===== src/rtl/muldiv_pkg.sv =====
// muldiv_pkg: shared definitions for the multicycle RV32M multiply/divide unit.
// Holds the func3 encodings, the FSM state type and operand signedness helpers.
package muldiv_pkg;

  localparam logic [2:0] F3_MUL    = 3'b000;
  localparam logic [2:0] F3_MULH   = 3'b001;
  localparam logic [2:0] F3_MULHSU = 3'b010;
  localparam logic [2:0] F3_MULHU  = 3'b011;
  localparam logic [2:0] F3_DIV    = 3'b100;
  localparam logic [2:0] F3_DIVU   = 3'b101;
  localparam logic [2:0] F3_REM    = 3'b110;
  localparam logic [2:0] F3_REMU   = 3'b111;

  typedef enum logic [1:0] {
    ST_IDLE = 2'd0,
    ST_MUL  = 2'd1,
    ST_DIV  = 2'd2,
    ST_FIX  = 2'd3
  } state_e;

  // rs1 is treated as two's complement for MULH, MULHSU, DIV and REM.
  function automatic logic op_signed_a(input logic [2:0] f);
    case (f)
      F3_MULH, F3_MULHSU, F3_DIV, F3_REM: op_signed_a = 1'b1;
      default:                            op_signed_a = 1'b0;
    endcase
  endfunction

  // rs2 is treated as two's complement for MULH, DIV and REM only.
  function automatic logic op_signed_b(input logic [2:0] f);
    case (f)
      F3_MULH, F3_DIV, F3_REM: op_signed_b = 1'b1;
      default:                 op_signed_b = 1'b0;
    endcase
  endfunction

endpackage


===== src/rtl/muldiv_multicycle_if.sv =====
// muldiv_multicycle_if: request/response bundle between an issuing unit
// (master) and the multicycle multiply/divide unit (slave).
interface muldiv_multicycle_if #(
  parameter int XLEN = 32
);
  logic            start;
  logic [2:0]      func3;
  logic [XLEN-1:0] op_a;
  logic [XLEN-1:0] op_b;
  logic            busy;
  logic            done;
  logic [XLEN-1:0] result;
  logic            illegal;

  modport master (
    output start, func3, op_a, op_b,
    input  busy, done, result, illegal
  );

  modport slave (
    input  start, func3, op_a, op_b,
    output busy, done, result, illegal
  );
endinterface


===== src/rtl/muldiv_step.sv =====
// muldiv_step: one combinational iteration on the 2*XLEN working register.
// Multiply: LSB-first shift-add (upper half accumulates, register shifts right).
// Divide (only with MULDIV_DIV_EN): restoring shift-subtract; upper half is the
// partial remainder, lower half collects quotient bits from the right.
module muldiv_step #(
  parameter int XLEN = 32
) (
  input  logic              is_div_i,
  input  logic [2*XLEN-1:0] w_i,
  input  logic [XLEN-1:0]   b_i,
  output logic [2*XLEN-1:0] w_o
);

  logic [XLEN:0]     sum_s;
  logic [2*XLEN-1:0] mul_w_s;
`ifdef MULDIV_DIV_EN
  logic [XLEN:0]     rem_ext_s;
  logic [XLEN:0]     diff_s;
`endif

  // Single-iteration datapath: add-or-pass for multiply, subtract-and-restore for divide.
  always_comb begin
    sum_s   = {1'b0, w_i[2*XLEN-1:XLEN]} + (w_i[0] ? {1'b0, b_i} : {(XLEN+1){1'b0}});
    mul_w_s = {sum_s, w_i[XLEN-1:1]};
`ifdef MULDIV_DIV_EN
    // Shift the next dividend bit into the partial remainder and trial-subtract.
    rem_ext_s = w_i[2*XLEN-1:XLEN-1];
    diff_s    = rem_ext_s - {1'b0, b_i};
    if (!is_div_i) begin
      w_o = mul_w_s;
    end else if (!diff_s[XLEN]) begin
      w_o = {diff_s[XLEN-1:0], w_i[XLEN-2:0], 1'b1};
    end else begin
      w_o = {rem_ext_s[XLEN-1:0], w_i[XLEN-2:0], 1'b0};
    end
`else
    // No divider in this build; the divide state is never entered.
    if (is_div_i) begin
      w_o = {(2*XLEN){1'b0}};
    end else begin
      w_o = mul_w_s;
    end
`endif
  end

endmodule


===== src/rtl/muldiv_multicycle.sv =====
// muldiv_multicycle: iterative RV32M multiply/divide unit, one bit per cycle.
// Operands are latched as magnitudes; sign correction is applied in FIX.
// Build option: define MULDIV_DIV_EN to include the divide/remainder datapath;
// without it, DIV/DIVU/REM/REMU complete in two cycles with illegal=1, result=0.
module muldiv_multicycle
  import muldiv_pkg::*;
#(
  parameter int XLEN = 32
) (
  input  logic                clock,
  input  logic                reset,
  muldiv_multicycle_if.slave  bus
);

  localparam int CW = $clog2(XLEN) + 1;
  localparam logic [CW-1:0] CNT_LAST = CW'(XLEN - 1);
  localparam logic [CW-1:0] CNT_ONE  = {{(CW-1){1'b0}}, 1'b1};

  state_e            state_q, state_d;
  logic [2:0]        func3_q, func3_d;
  logic [2*XLEN-1:0] w_q, w_d;
  logic [XLEN-1:0]   b_q, b_d;
  logic [CW-1:0]     cnt_q, cnt_d;
  logic              neg_a_q, neg_a_d;
  logic              neg_b_q, neg_b_d;
  logic              ill_op_q, ill_op_d;
  logic [XLEN-1:0]   result_q, result_d;
  logic              done_q, done_d;
  logic              illegal_q, illegal_d;

  logic              in_neg_a_s, in_neg_b_s;
  logic [XLEN-1:0]   in_abs_a_s, in_abs_b_s;
  logic [2*XLEN-1:0] step_w_s;
  logic [2*XLEN-1:0] prod_s;
  logic [XLEN-1:0]   quot_s, rem_s, fix_result_s;

  muldiv_step #(.XLEN(XLEN)) u_step (
    .is_div_i (state_q == ST_DIV),
    .w_i      (w_q),
    .b_i      (b_q),
    .w_o      (step_w_s)
  );

  // Incoming operand magnitudes according to the requested op's signedness.
  always_comb begin
    in_neg_a_s = op_signed_a(bus.func3) & bus.op_a[XLEN-1];
    in_neg_b_s = op_signed_b(bus.func3) & bus.op_b[XLEN-1];
    in_abs_a_s = in_neg_a_s ? ({XLEN{1'b0}} - bus.op_a) : bus.op_a;
    in_abs_b_s = in_neg_b_s ? ({XLEN{1'b0}} - bus.op_b) : bus.op_b;
  end

  // Sign correction and half/quotient/remainder selection for the FIX state.
  always_comb begin
    prod_s = (neg_a_q ^ neg_b_q) ? ({(2*XLEN){1'b0}} - w_q) : w_q;
    quot_s = (neg_a_q ^ neg_b_q) ? ({XLEN{1'b0}} - w_q[XLEN-1:0]) : w_q[XLEN-1:0];
    rem_s  = neg_a_q ? ({XLEN{1'b0}} - w_q[2*XLEN-1:XLEN]) : w_q[2*XLEN-1:XLEN];
    if (ill_op_q) begin
      fix_result_s = {XLEN{1'b0}};
    end else begin
      case (func3_q)
        F3_MUL:                       fix_result_s = prod_s[XLEN-1:0];
        F3_MULH, F3_MULHSU, F3_MULHU: fix_result_s = prod_s[2*XLEN-1:XLEN];
        F3_DIV, F3_DIVU:              fix_result_s = quot_s;
        F3_REM, F3_REMU:              fix_result_s = rem_s;
        default:                      fix_result_s = {XLEN{1'b0}};
      endcase
    end
  end

  // FSM next-state, datapath loads and output register updates.
  always_comb begin
    state_d   = state_q;
    func3_d   = func3_q;
    w_d       = w_q;
    b_d       = b_q;
    cnt_d     = cnt_q;
    neg_a_d   = neg_a_q;
    neg_b_d   = neg_b_q;
    ill_op_d  = ill_op_q;
    result_d  = result_q;
    done_d    = 1'b0;
    illegal_d = illegal_q;
    case (state_q)
      ST_IDLE: begin
        if (bus.start) begin
          func3_d  = bus.func3;
          cnt_d    = {CW{1'b0}};
          neg_a_d  = in_neg_a_s;
          neg_b_d  = in_neg_b_s;
          w_d      = {{XLEN{1'b0}}, in_abs_a_s};
          b_d      = in_abs_b_s;
          ill_op_d = 1'b0;
          if (!bus.func3[2]) begin
            state_d = ST_MUL;
          end else begin
`ifdef MULDIV_DIV_EN
            if (bus.op_b == {XLEN{1'b0}}) begin
              // Divide by zero: preload remainder=op_a, quotient=all-ones, no sign fix.
              w_d     = {bus.op_a, {XLEN{1'b1}}};
              neg_a_d = 1'b0;
              neg_b_d = 1'b0;
              state_d = ST_FIX;
            end else begin
              state_d = ST_DIV;
            end
`else
            ill_op_d = 1'b1;
            state_d  = ST_FIX;
`endif
          end
        end else begin
          state_d = ST_IDLE;
        end
      end
      ST_MUL, ST_DIV: begin
        w_d   = step_w_s;
        cnt_d = cnt_q + CNT_ONE;
        if (cnt_q == CNT_LAST) begin
          state_d = ST_FIX;
        end else begin
          state_d = state_q;
        end
      end
      ST_FIX: begin
        result_d  = fix_result_s;
        illegal_d = ill_op_q;
        done_d    = 1'b1;
        state_d   = ST_IDLE;
      end
      default: begin
        state_d = ST_IDLE;
      end
    endcase
  end

  // State and datapath registers; asynchronous active-low reset clears everything.
  always_ff @(posedge clock or negedge reset) begin
    if (!reset) begin
      state_q   <= ST_IDLE;
      func3_q   <= 3'b000;
      w_q       <= {(2*XLEN){1'b0}};
      b_q       <= {XLEN{1'b0}};
      cnt_q     <= {CW{1'b0}};
      neg_a_q   <= 1'b0;
      neg_b_q   <= 1'b0;
      ill_op_q  <= 1'b0;
      result_q  <= {XLEN{1'b0}};
      done_q    <= 1'b0;
      illegal_q <= 1'b0;
    end else begin
      state_q   <= state_d;
      func3_q   <= func3_d;
      w_q       <= w_d;
      b_q       <= b_d;
      cnt_q     <= cnt_d;
      neg_a_q   <= neg_a_d;
      neg_b_q   <= neg_b_d;
      ill_op_q  <= ill_op_d;
      result_q  <= result_d;
      done_q    <= done_d;
      illegal_q <= illegal_d;
    end
  end

  assign bus.busy    = (state_q != ST_IDLE);
  assign bus.done    = done_q;
  assign bus.result  = result_q;
  assign bus.illegal = illegal_q;

endmodule


===== src/flat_wrapper.sv =====
// flat-port wrapper written by rule: the top's interface ports become plain ports
module muldiv_multicycle_flat import muldiv_pkg::*;
#(
  parameter int XLEN = 32
)
  (clock, reset, bus_start, bus_func3, bus_op_a, bus_op_b, bus_busy, bus_done, bus_result, bus_illegal);
  muldiv_multicycle_if #(.XLEN(XLEN)) bus_i ();
  input  logic clock;
  input  logic reset;
  input wire logic [$bits(bus_i.start)-1:0] bus_start;
  input wire logic [$bits(bus_i.func3)-1:0] bus_func3;
  input wire logic [$bits(bus_i.op_a)-1:0] bus_op_a;
  input wire logic [$bits(bus_i.op_b)-1:0] bus_op_b;
  output wire logic [$bits(bus_i.busy)-1:0] bus_busy;
  output wire logic [$bits(bus_i.done)-1:0] bus_done;
  output wire logic [$bits(bus_i.result)-1:0] bus_result;
  output wire logic [$bits(bus_i.illegal)-1:0] bus_illegal;
  assign bus_i.start = bus_start;
  assign bus_i.func3 = bus_func3;
  assign bus_i.op_a = bus_op_a;
  assign bus_i.op_b = bus_op_b;
  assign bus_busy = bus_i.busy;
  assign bus_done = bus_i.done;
  assign bus_result = bus_i.result;
  assign bus_illegal = bus_i.illegal;
  muldiv_multicycle #(.XLEN(XLEN)) u_core (.clock(clock), .reset(reset), .bus(bus_i));
endmodule

===== config.mk =====
export PLATFORM = ihp-sg13g2
export DESIGN_NAME = muldiv_multicycle_flat
export DESIGN_NICKNAME = d
export VERILOG_FILES = /design/src/rtl/muldiv_pkg.sv /design/src/rtl/muldiv_multicycle_if.sv /design/src/rtl/muldiv_step.sv /design/src/rtl/muldiv_multicycle.sv /design/src/flat_wrapper.sv
export SDC_FILE = /design/constraint.sdc
export NUM_CORES = 1
export LEC_CHECK = 0
export BUFFER_PORTS_ARGS = -buffer_cell sg13g2_buf_2
export CAP_MARGIN = 40
export CORE_MARGIN = 35
export CORE_UTILIZATION = 40
export CTS_CLUSTER_DIAMETER = 200
export CTS_CLUSTER_SIZE = 6
export DETAILED_ROUTE_END_ITERATION = 10
export PLACE_DENSITY_LB_ADDON = 0.05
export SETUP_SLACK_MARGIN = 0.1
export SLEW_MARGIN = 20
export SYNTH_ARGS = -nofsm -noshare
export SYNTH_HDL_FRONTEND = slang
export SYNTH_SLANG_ARGS = --single-unit

===== constraint.sdc =====
create_clock -name clock -period 3.4 [get_ports clock]
set_input_delay 1.02 -clock clock [delete_from_list [all_inputs] [get_ports clock]]
set_output_delay 1.02 -clock clock [all_outputs]
set_load 0.005 [all_outputs]

==> results.md, run 1 <==
- Setup crit start kind: input port
- Vias in the first global route: about 11k
- Failing checks: max-fanout violations
- Clock Skew: ~0.009 ns
- Synthesized net count: about 1.6k
- Leakage: approximately 1.7 µW
- Reg2reg start: u_core.w_q[33]$_DFFE_PN0P_
- Initial antenna violation count: 0
- H-tree level count: 5
- Vias post-DR: between 10k and 15k
- Max VDD drop: 15,300 µV
- Hold Path Cell Cnt: 2
- Layout area overhead: 13.8%
- WP data required: around 3.6 ns
- Post-layout util: 0.467
- Core Box Area: roughly 0.05 mm²
- Power Dens Cells: about 460 mW/mm²
- Routed len/inst: a little under 30 µm
- Clk buf depth: 3
- Arrival time worst endpoint: ~3.3 ns
- Max layer used: Metal4
- Initial DRT Pass Iterations: 4
- GRT overflow: 0
- Commonest register cell after synthesis: dfrbpq_1
- Final WL: 49.7 mm
- DRC: 0
- Worst hold path type: flop to flop
- Setup crit end kind: flop
- Die ar.: 0.0869 mm²
- Total negative slack: 0 ns
- CTS clk-pin slew, worst paths: about 0.030 ns
- Final min period: slightly above 3 ns
- Crit Path Max Fanout: 3
- Metal3 WL post-DR: roughly 22 mm
- CTS tree: built
- Synth cell types: 34
- CTS buffer count: 49
- Drt initial violations: between 400 and 500
- Max-fanout violation count: 1
- Final WS setup: roughly 0.34 ns
- Post-synthesis sequential area ratio: 0.346
- Reg2reg end: u_core.w_q[61]$_DFFE_PN0P_
- Outcome: complete, but fails checks
- Worst slack at placement: -0.263 ns
- Largest net degree at the start of global routing: 17
- IO Port Bufs: ~100
- CTS sink cnt: approximately 140
- Metal4 routed WL: just over 900 µm
- First-pass GRT wire length: ~75 mm
- Metal2 WL: about 26 mm
- Post-synthesis cell count: between 1.5k and 2k
- Multi-input gate area: approximately 0.012 mm²
- Measured slew at the worst slew-check pin: about 0.50 ns
- Worst rel slew slack: 0.801
- Starting Density: 0.411
- DRT antenna net count: 0
- Hold path start: u_core.bus.result[13]$_DFFE_PN0P_
- DR vias/cell: ~6.2
- Tcrit/Tclk final: 0.899
- Hold slack: 0.282 ns
- Post-synthesis area per instance: approximately 13 µm²
- Tot GR Track Use: 0.0738
- Max Freq: 0.327 GHz
- Register area: around 0.0070 mm²
- Share of cells above drive strength 1: 0.106
- Post-Syn Area: between 0.02 and 0.025 mm²
- Root Buffer: buf_8
- Max_cap viols: 0
- Number of synthesized register bits: roughly 140
- Hold Vio Cnt, Final: 0
- Hold EP: u_core.bus.result[13]$_DFFE_PN0P_
- Critical path class: input port to flop
- Slew Viols, Final: 0
- Fin nets: 1,780
- Clock latency on the worst-skew pair: around 0.38 ns
- Fill count: about 3.1k
- Number of tap instances: 0
- Reg2Reg Depth: 19
- # setup viols final: 0
- Synth warnings: 1
- Ant diodes: 0
- Placement row count: 58
- Die height: slightly below 300 µm
- Detailed Place HPWL: roughly 40 mm
- RSZ-0062 raised after global routing: yes
- Routability cong.: around 0.51
- Ports: 105
- Die Wd: around 290 µm
- Reg2reg setup slack: between 0.3 and 0.4 ns
logic make-up after synthesis:
kind of cell,Yosys count,synth area share
mux,24,0.0215
flops,143,0.346
buf+inv,230,0.0779
compound gates,392,0.189
simple gates,546,0.233
xor+xnor,185,0.133
through the flow:
step | total power, µW | cells | area (µm²)
after global routing | 11200 | 1723 | 23000
after floorplan | 7120 | 1520 | 20200
after detailed placement | 8420 | 1644 | 21300
after global placement | 8380 | 1644 | 21300
after CTS | 10500 | 1708 | 22900
final | 10500 | 1723 | 23000
state kept, by name, indices dropped and copies added, names as in the netlist, 2 cells and up:
register and count:
u_core.state_q 2, u_core.b_q 32, u_core.cnt_q 6, u_core.bus.result 32
u_core.func3_q 3, u_core.w_q 64
worst max-delay path, stage by stage:
cell	delay [ns]
buf_2	0.06
nor4_2	0.20
nand4_1	0.14
buf_4	0.11
nor4_2	0.11
and4_2	0.22
and4_1	0.20
nand2b_2	0.07
nor4_2	0.15
nor2b_2	0.15
nor2b_2	0.13
nand2b_1	0.10
nor3_2	0.10
nand3b_1	0.14
nor3_2	0.11
nor2b_1	0.13
o21ai_1	0.06
o21ai_1	0.09
placed cells by master (no fill, tap or decap), drive strengths merged, types with 20 or more instances in the layout:
master	instances
nand2b	26
nand3	30
or2	30
o21ai	205
xor2	67
a22oi	80
a21oi	82
nor4	20
inv	99
nand2	216
nor3	33
nor2	105
dfrbpq	143
and2	23
mux2	24
buf	334
xnor2	118
Yosys cell counts (4+ instances only):
cell type	instances	area share
and3_1	8	0.0050
a21o_1	13	0.0082
nand2b_1	24	0.011
nand3_1	30	0.013
buf_2	7	0.0031
or2_1	30	0.013
or4_1	4	0.0029
nor3_1	27	0.012
or3_1	8	0.0050
inv_1	84	0.023
a22oi_1	80	0.043
nor3_2	6	0.0048
nor4_2	6	0.0065
a221oi_1	12	0.0086
nor2b_1	11	0.0049
nor2_1	105	0.038
mux2_1	24	0.022
xor2_1	67	0.048
dfrbpq_1	143	0.35
o21ai_1	205	0.092
a21oi_1	81	0.036
nand2_1	216	0.078
nand3b_1	12	0.0075
and4_1	4	0.0029
and2_1	23	0.010
buf_1	134	0.048
buf_4	4	0.0029
xnor2_1	118	0.085
nand4_1	15	0.0081
nor4_1	14	0.0075
how the worst max path moves through the flow:
stage,startpoint,to,slack (ns)
after floorplan,bus_op_a[1],u_core.w_q[29]$_DFFE_PN0P_,0.12
after global placement,bus_op_b[1],u_core.b_q[31]$_DFFE_PN0P_,-0.14
after detailed placement,bus_op_b[1],u_core.b_q[31]$_DFFE_PN0P_,-0.26
after CTS,bus_op_b[1],u_core.b_q[31]$_DFFE_PN0P_,0.10
after global routing,bus_op_b[3],u_core.b_q[31]$_DFFE_PN0P_,0.08
final,bus_op_b[3],u_core.b_q[31]$_DFFE_PN0P_,0.34
power by group:
part	internal (µW)	switching (µW)
Clock	1410	664
Combinational	1830	2590
Sequential	3380	641
repair_timing:
action / CTS / global route
endpoints found under the setup margin: 0 / 10
hold buffers: 0 / 0
setup buffers: 0 / 15
endpoints found under the hold margin: 0 / 0
gates resized for setup: 0 / 7
metal layers:
layer,up-vias,GRT usage
Metal5,-,0
Metal4,0,0.000639
Metal3,147,0.123
Metal2,4938,0.177
Metal1,5619,-
area by class of cell:
class	count	share of cell area
Clock buffer	49	0.0654
Multi-Input combinational cell	1147	0.508
Timing Repair Buffer	285	0.0988
Sequential cell	143	0.304
Clock inverter	15	0.00355
Inverter	84	0.0199
(Power assumes the default switching activity.)
==> inputs of run 2 (changes only) <==
- REMOVE_ABC_BUFFERS: unset -> 1
==> run 2 against run 1 <==
  * Combinational power decreased by 1%
  * Fmax shrank 2.5%
  * Clock power about the same
  * Largest cell class unchanged
  * Register-to-register slack gained 0.07 ns
  * Clock skew rose by 0.018 ns
  * Worst setup slack got worse by 0.079 ns
  * Critical path depth rose by 1
  * The flow still finishes with violations (max-fanout violations)
  * Largest power group unchanged
  * Cell count rose by 0.17%
  * Utilization up 0.070 points
  * Die area is the same
  * Total power shrank 0.42%
==> results.md, run 2 (same netlist as run 1, synthesis figures left out) <==
- CTS buffer count: 49 (unchanged)
- Seq pwr share: 0.385 (+0.003)
- Slew Viols, Final: 0 (unchanged)
- Starting Density: 0.411 (unchanged)
- Commonest non-fill, non-tap cells in the layout: nand2_1, o21ai_1, buf_1
- First-pass GRT wire length: 74.0 mm (-1.3%)
- GRT overflow: 0 (unchanged)
- DR vias/cell: 6.22 (about the same)
- Drt initial violations: 465 (+4.5%)
- Fin nets: 1,783 (+0.17%)
- Core Box Area: 0.0493 mm² (unchanged)
- Reg2Reg Depth: 17 (-2)
- Multi-input gate area: 0.0117 mm² (-0.17%)
- Max_cap viols: 0 (unchanged)
- Detailed Place HPWL: 38.9 mm (-2.3%)
- Reg2reg setup slack: 0.44 ns (+0.07 ns)
- Worst hold path type: flop to flop
- Total power after layout: 10,500 µW (-0.42%)
- Arrival time worst endpoint: 3.37 ns (+0.08 ns)
- Max reg flops: 64 (unchanged)
- Max VDD drop: 14,000 µV (-8.6%)
- Placed cells: 1,655 (+0.67%)
- Share of cells above drive strength 1: 0.107 (+0.000395)
- Worst slack at placement: -0.335 ns (-0.0716 ns)
- Final WS setup: 0.265 ns (-0.0793 ns)
- Setup crit start kind: input port
- Max Freq: 0.319 GHz (-2.5%)
- Critical path class: input port to flop
- Non-Filler Instances: 1,726 (+0.17%)
- Setup crit end kind: flop
- Hold path start: u_core.bus.result[13]$_DFFE_PN0P_
- DRC: 0 (unchanged)
- Top reg by flops: u_core.w_q
- Vias post-DR: 10.7k (+0.27%)
- Worst path buffer plus inverter count: 3 (+1)
- Hold Vio Cnt, Final: 0 (unchanged)
- Metal3 WL post-DR: 22.6 mm (+1.0%)
- Leakage: 1.74 µW (+0.73%)
- Placement row count: 58 (unchanged)
- CTS clk-pin slew, worst paths: 0.03 ns (about the same)
- NetSw: 3850 µW (-1.1%)
- Metal4 routed WL: 931 µm (+2.4%)
- Routed len/inst: 28.2 µm (-2.2%)
- Routability cong.: 0.514 (+0.43%)
- Clk buf depth: 3 (unchanged)
- Delay-heaviest family, CP: simple AND/OR/NAND/NOR gates
- IO Port Bufs: 104 (unchanged)
- Number of tap instances: 0 (unchanged)
- Outcome: complete, but fails checks
- Hold slack: 0.283 ns (+0.00127 ns)
- Comb power frac: 0.417 (-0.004)
- # setup viols final: 0 (unchanged)
- Tcrit/Tclk final: 0.922 (+0.0233)
- Worst rel slew slack: 0.775 (-0.0252)
- Hold EP: u_core.bus.result[13]$_DFFE_PN0P_
- Slowest cell on the critical path: and4_2
- Ant diodes: 0 (unchanged)
- Max-fanout violation count: 1 (unchanged)
- Metal2 WL: 25.1 mm (-4.8%)
- H-tree level count: 5 (unchanged)
- Layout area overhead: 14.0%
- CTS tree: built
- Clock latency on the worst-skew pair: 0.39 ns (about the same)
- WP data required: 3.63 ns (about the same)
- Initial DRT Pass Iterations: 5 (+1)
- Die ar.: 0.0869 mm² (unchanged)
- Failing checks: max-fanout violations
- Design area: 0.0231 mm² (+0.15%)
- Root Buffer: buf_8
- Largest net degree at the start of global routing: 17 (unchanged)
- Ports: 105 (unchanged)
- Power Dens Cells: 454 mW/mm² (-0.57%)
- Commonest non-fill, non-tap cell in the layout: nand2_1
- Reg2reg start: u_core.w_q[0]$_DFFE_PN0P_
- Hold buffer count at CTS: 0 (unchanged)
- Die Wd: 295 µm (unchanged)
- Register area: 0.00701 mm² (unchanged)
- Final min period: 3.14 ns (+0.0793 ns)
- Reg2reg end: u_core.w_q[61]$_DFFE_PN0P_
- Final WL: 48.7 mm (-2.0%)
- P_int: 6620 µW (about the same)
- Clock power frac: 0.198 (about the same)
- Worst path cell trace: buf_2, nor4_2, nand4_1, buf_2, nor4_2, and4_2, and4_1, nand2b_2, nor4_2, nor2b_2, nor2b_1, nand2b_1, nor3_2, nand3b_1, buf_4, nor3_2, nor2b_1, o21ai_1, o21ai_1
- Tot GR Track Use: 0.0727 (-0.00104)
- Fill count: 3,041 (-2.8%)
- Crit-path most repeated cell: nor4_2
- Largest stage delay, worst path: 0.22 ns (about the same)
- Dpl cell area: 0.0214 mm² (+0.44%)
- Crit Path Max Fanout: 3 (unchanged)
- Measured slew at the worst slew-check pin: 0.563 ns (+0.0633 ns)
- RSZ-0062 raised after global routing: yes
- DRT antenna net count: 0 (unchanged)
- Vias in the first global route: 11.0k (-0.0091%)
- Die height: 295 µm (unchanged)
- Hold Path Cell Cnt: 2 (unchanged)
- CTS sink cnt: 143 (unchanged)
- Sw frac: 0.368 (-0.00264)
- Initial antenna violation count: 0 (unchanged)
- Clock Skew: 0.0263 ns (+0.0175 ns)
run 2: what timing repair did:
item                                    in CTS  in global routing
gates cloned                                 0                  0
pin swaps                                    1                  7
endpoints found under the setup margin       2                  7
resized for setup                            1                  5
setup buffers                                1                  6
run 2: worst min-delay path, cell delays in order (launching register included):
cell and delay, ns:
dfrbpq_1 0.17, nand2_1 0.03, o21ai_1 0.04
run 2: area by class of cell:
type                            instances  share of cell area
Sequential cell                       143               0.304
Timing Repair Buffer                  288               0.101
Multi-Input combinational cell       1147               0.506
Clock inverter                         15             0.00354
Clock buffer                           49              0.0653
Inverter                               84              0.0198
run 2: power groups by stage:
stage / registers [µW] / clock network (µW) / logic [µW]
6_report: 4030 / 2070 / 4360
2_1_floorplan: 3970 / 0 / 2930
5_1_grt: 4130 / 2170 / 4920
3_3_place_gp: 4050 / 0 / 4330
3_5_place_dp: 4060 / 0 / 4350
4_1_cts: 4040 / 2080 / 4380
run 2: metal layers:
layer / part of all wire / track usage / up-vias
Metal1: - / - / 5609
Metal2: 0.52 / 0.170 / 4965
Metal3: 0.46 / 0.125 / 156
Metal4: 0.019 / 0.000442 / 3
Metal5: 0.00064 / 0 / -
run 2: how the worst max path moves through the flow:
stage | to | slack (ns) | from | cells past startpoint
6_report | u_core.b_q[31]$_DFFE_PN0P_ | 0.26 | bus_op_b[3] | 19
5_1_grt | u_core.b_q[31]$_DFFE_PN0P_ | 0.05 | bus_op_b[3] | 19
4_1_cts | u_core.b_q[31]$_DFFE_PN0P_ | 0.10 | bus_op_b[1] | 18
3_5_place_dp | u_core.b_q[31]$_DFFE_PN0P_ | -0.33 | bus_op_b[1] | 17
3_3_place_gp | u_core.b_q[31]$_DFFE_PN0P_ | -0.24 | bus_op_b[1] | 17
2_1_floorplan | u_core.b_q[31]$_DFFE_PN0P_ | 0.11 | bus_op_b[1] | 16
run 2: metrics by stage:
step / TNS, ns / utilization
after floorplan: 0 / -
after detailed placement: -1.15 / 0.434
after CTS: 0 / 0.466
after global placement: -0.707 / 0.434
final: 0 / 0.468
after global routing: 0 / 0.468
==> inputs of run 3 (changes only) <==
- clock period: 3.4 -> 2.7 ns (I/O delays scaled with it)
==> run 3 against run 2 <==
  * The run ends with max-fanout violations, negative setup slack unresolved
  * Final area up 9.4%
  * Clock skew fell by 0.013 ns
  * Worst hold slack lost 0.0033 ns
  * Largest cell class unchanged
==> results.md, run 3 (same netlist as run 1, synthesis figures left out) <==
- Commonest non-fill, non-tap cell in the layout: buf_1
- Hold Vio Cnt, Final: 0 (unchanged)
- Arrival time worst endpoint: 3.17 ns (-0.20 ns)
- Vias post-DR: 11.7k (+8.7%)
- Metal2 usage: 0.187 (+0.0177)
- # setup viols final: 21 (+21)
- Routed len/inst: 26.9 µm (-4.7%)
- WP data required: 2.95 ns (-0.68 ns)
- Worst rel slew slack: 0.783 (+0.00811)
- Power Dens Cells: 554 mW/mm² (+22%)
- Max reg flops: 64 (unchanged)
- Clock latency on the worst-skew pair: 0.38 ns (about the same)
- Fill count: 3,046 (+0.16%)
- Metal4 usage: 0 (-0.000442)
- Share of cells above drive strength 1: 0.145 (+0.0381)
- Initial DRT Pass Iterations: 4 (-1)
- Final WS setup: -0.220 ns (-0.485 ns)
- Number of tap instances: 0 (unchanged)
- Slew Viols, Final: 0 (unchanged)
- Tcrit/Tclk final: 1.08
- DRT antenna net count: 0 (unchanged)
- Slowest cell on the critical path: dfrbpq_2
- Crit-path most repeated cell: buf_1
- CTS tree: built
- CTS buffer count: 49 (unchanged)
- Starting Density: 0.411 (unchanged)
- Clock power frac: 0.187 (-0.011)
- First-pass GRT wire length: 79.5 mm (+7.5%)
- Final min period: between 2 and 3 ns
- Fin nets: 2,013 (+13%)
- Multi-input gate area: 0.0119 mm² (+2.1%)
- Max-fanout violation count: 1 (unchanged)
- NetSw: 5160 µW (+34%)
- Metal3 Use GR: 0.130 (+0.00527)
- Max_cap viols: 0 (unchanged)
- Non-Filler Instances: 1,956 (+13%)
- Hold buffer count at CTS: 0 (unchanged)
- GRT overflow: 0 (unchanged)
- Total negative slack: -1.88 ns (-1.88 ns)
- GR peak layer: Metal2
- Initial antenna violation count: 0 (unchanged)
- Critical path class: flop to flop
- Max VDD drop: 9920 µV (-29%)
- Detailed Place HPWL: 40.9 mm (+5.3%)
- Clk buf depth: 3 (unchanged)
- Drt initial violations: 469 (+0.86%)
- Vias in the first global route: 11.7k (+6.4%)
- Reg2reg start: u_core.w_q[33]$_DFFE_PN0P_
- Largest net degree at the start of global routing: 17 (unchanged)
- Core Box Area: 0.0493 mm² (unchanged)
- Setup crit start kind: flop
- Sw frac: 0.370 (+0.00164)
- CTS clk-pin slew, worst paths: 0.03 ns (about the same)
- Reg2reg setup slack: -0.22 ns (-0.66 ns)
- Hold path start: u_core.bus.result[29]$_DFFE_PN0P_
- Leakage: 1.61 µW (-7.5%)
- RSZ-0062 raised after global routing: yes
- Comb power frac: 0.459 (+0.042)
- CTS sink cnt: 143 (unchanged)
- Layout area overhead: 24.6%
- Tot GR Track Use: 0.0781 (+0.00533)
- Failing checks: max-fanout violations, negative setup slack
- Clock Skew: 0.0133 ns (-0.0130 ns)
- Crit Path Max Fanout: 3 (unchanged)
- Top reg by flops: u_core.w_q
- Worst hold path type: flop to flop
- Placed cells: 1,775 (+7.3%)
- Hold EP: u_core.bus.result[29]$_DFFE_PN0P_
- IO Port Bufs: 104 (unchanged)
- Commonest non-fill, non-tap cells in the layout: buf_1, nand2_1, o21ai_1
- Die ar.: 0.0869 mm² (unchanged)
- P_int: 8800 µW (+33%)
- Root Buffer: buf_8
- Placement row count: 58 (unchanged)
- Ports: 105 (unchanged)
- Outcome: complete, but fails checks
- DR vias/cell: 5.96 (-4.1%)
- Hold Path Cell Cnt: 2 (unchanged)
- Routability cong.: 0.511 (-0.68%)
- Die height: 295 µm (unchanged)
- Largest stage delay, worst path: 0.19 ns (-0.03 ns)
- Setup crit end kind: flop
- Final WL: 52.6 mm (+8.0%)
- DRC: 0 (unchanged)
- Ant diodes: 0 (unchanged)
- Seq pwr share: 0.354 (-0.031)
- Measured slew at the worst slew-check pin: 0.543 ns (-0.0203 ns)
- Reg2reg end: u_core.w_q[33]$_DFFE_PN0P_
- Register area: 0.00701 mm² (+0.10%)
- Reg2Reg Depth: 37 (+20)
- Max Freq: around 0.34 GHz
- H-tree level count: 5 (unchanged)
- Die Wd: 295 µm (unchanged)
-- run 3: changes by cell type in the layout (fill, tap and decap cells not counted), moves of 6 or more --
cell / delta
buf_2: +35
nand2_2: +7
nor2_2: +9
buf_8: +6
nor2_1: -9
nand2_1: -7
a21oi_1: -18
a21oi_2: +18
buf_1: +183
-- run 3: routing by layer --
metal   routed length (µm)  vias up  part of all wire
Metal1                   -     6077                 -
Metal2               27500     5344              0.52
Metal3               23800      239              0.45
Metal4                1270        4             0.024
Metal5                  21        -           0.00040
-- run 3: worst max-delay path, delay by kind of cell (launching register included) --
kind                      cells  cell delay [ns]
buffers and inverters        31             2.04
DFF                           1             0.19
xor gates and xnor gates      2             0.19
AOI/OAI and AO/OA             2             0.15
and+or+nand+nor               2             0.18
-- run 3: what timing repair did --
action | in CTS | in global routing
pin swaps | 58 | 62
endpoints found under the setup margin | 28 | 42
gates resized for setup | 41 | 56
setup buffers | 91 | 26
-- run 3: power by group through the flow --
stage | combinational (µW) | clock, µW | sequential, µW
floorplan | 3690 | 0 | 5000
global placement | 5910 | 0 | 4970
detailed placement | 5940 | 0 | 4970
CTS | 6220 | 2630 | 4950
global route | 7150 | 2740 | 5050
finish | 6400 | 2610 | 4940
-- run 3: final cells by class --
class | instances | share of cell area
clock inverters | 15 | 0.00324
clock buffers | 49 | 0.0597
repair buffers | 518 | 0.168
multi-input cells | 1147 | 0.473
inverters | 84 | 0.0181
flip-flops and latches | 143 | 0.278
-- run 3: worst max-delay path by stage --
stage                               start  slack (ns)  cells past startpoint                         end
2_1_floorplan   u_core.w_q[0]$_DFFE_PN0P_       -0.43                     16  u_core.w_q[61]$_DFFE_PN0P_
3_5_place_dp                  bus_op_b[1]       -0.75                     17  u_core.b_q[31]$_DFFE_PN0P_
3_3_place_gp                  bus_op_b[1]       -0.68                     17  u_core.b_q[31]$_DFFE_PN0P_
6_report       u_core.w_q[33]$_DFFE_PN0P_       -0.22                     37  u_core.w_q[33]$_DFFE_PN0P_
4_1_cts                       bus_op_b[3]       -0.11                     19  u_core.b_q[30]$_DFFE_PN0P_
5_1_grt        u_core.w_q[33]$_DFFE_PN0P_       -0.41                     37  u_core.w_q[33]$_DFFE_PN0P_
-- run 3: per-stage QoR --
step	hold WS, ns	util	worst slack, ns	total power [µW]	instance area [µm²]
after floorplan	0.270	-	-0.427	8690	19100
after global placement	0.277	0.452	-0.676	10900	22300
after detailed placement	0.276	0.452	-0.753	10900	22300
after CTS	0.284	0.503	-0.110	13800	24800
after global routing	0.294	0.512	-0.409	14900	25200
final	0.280	0.512	-0.220	14000	25200
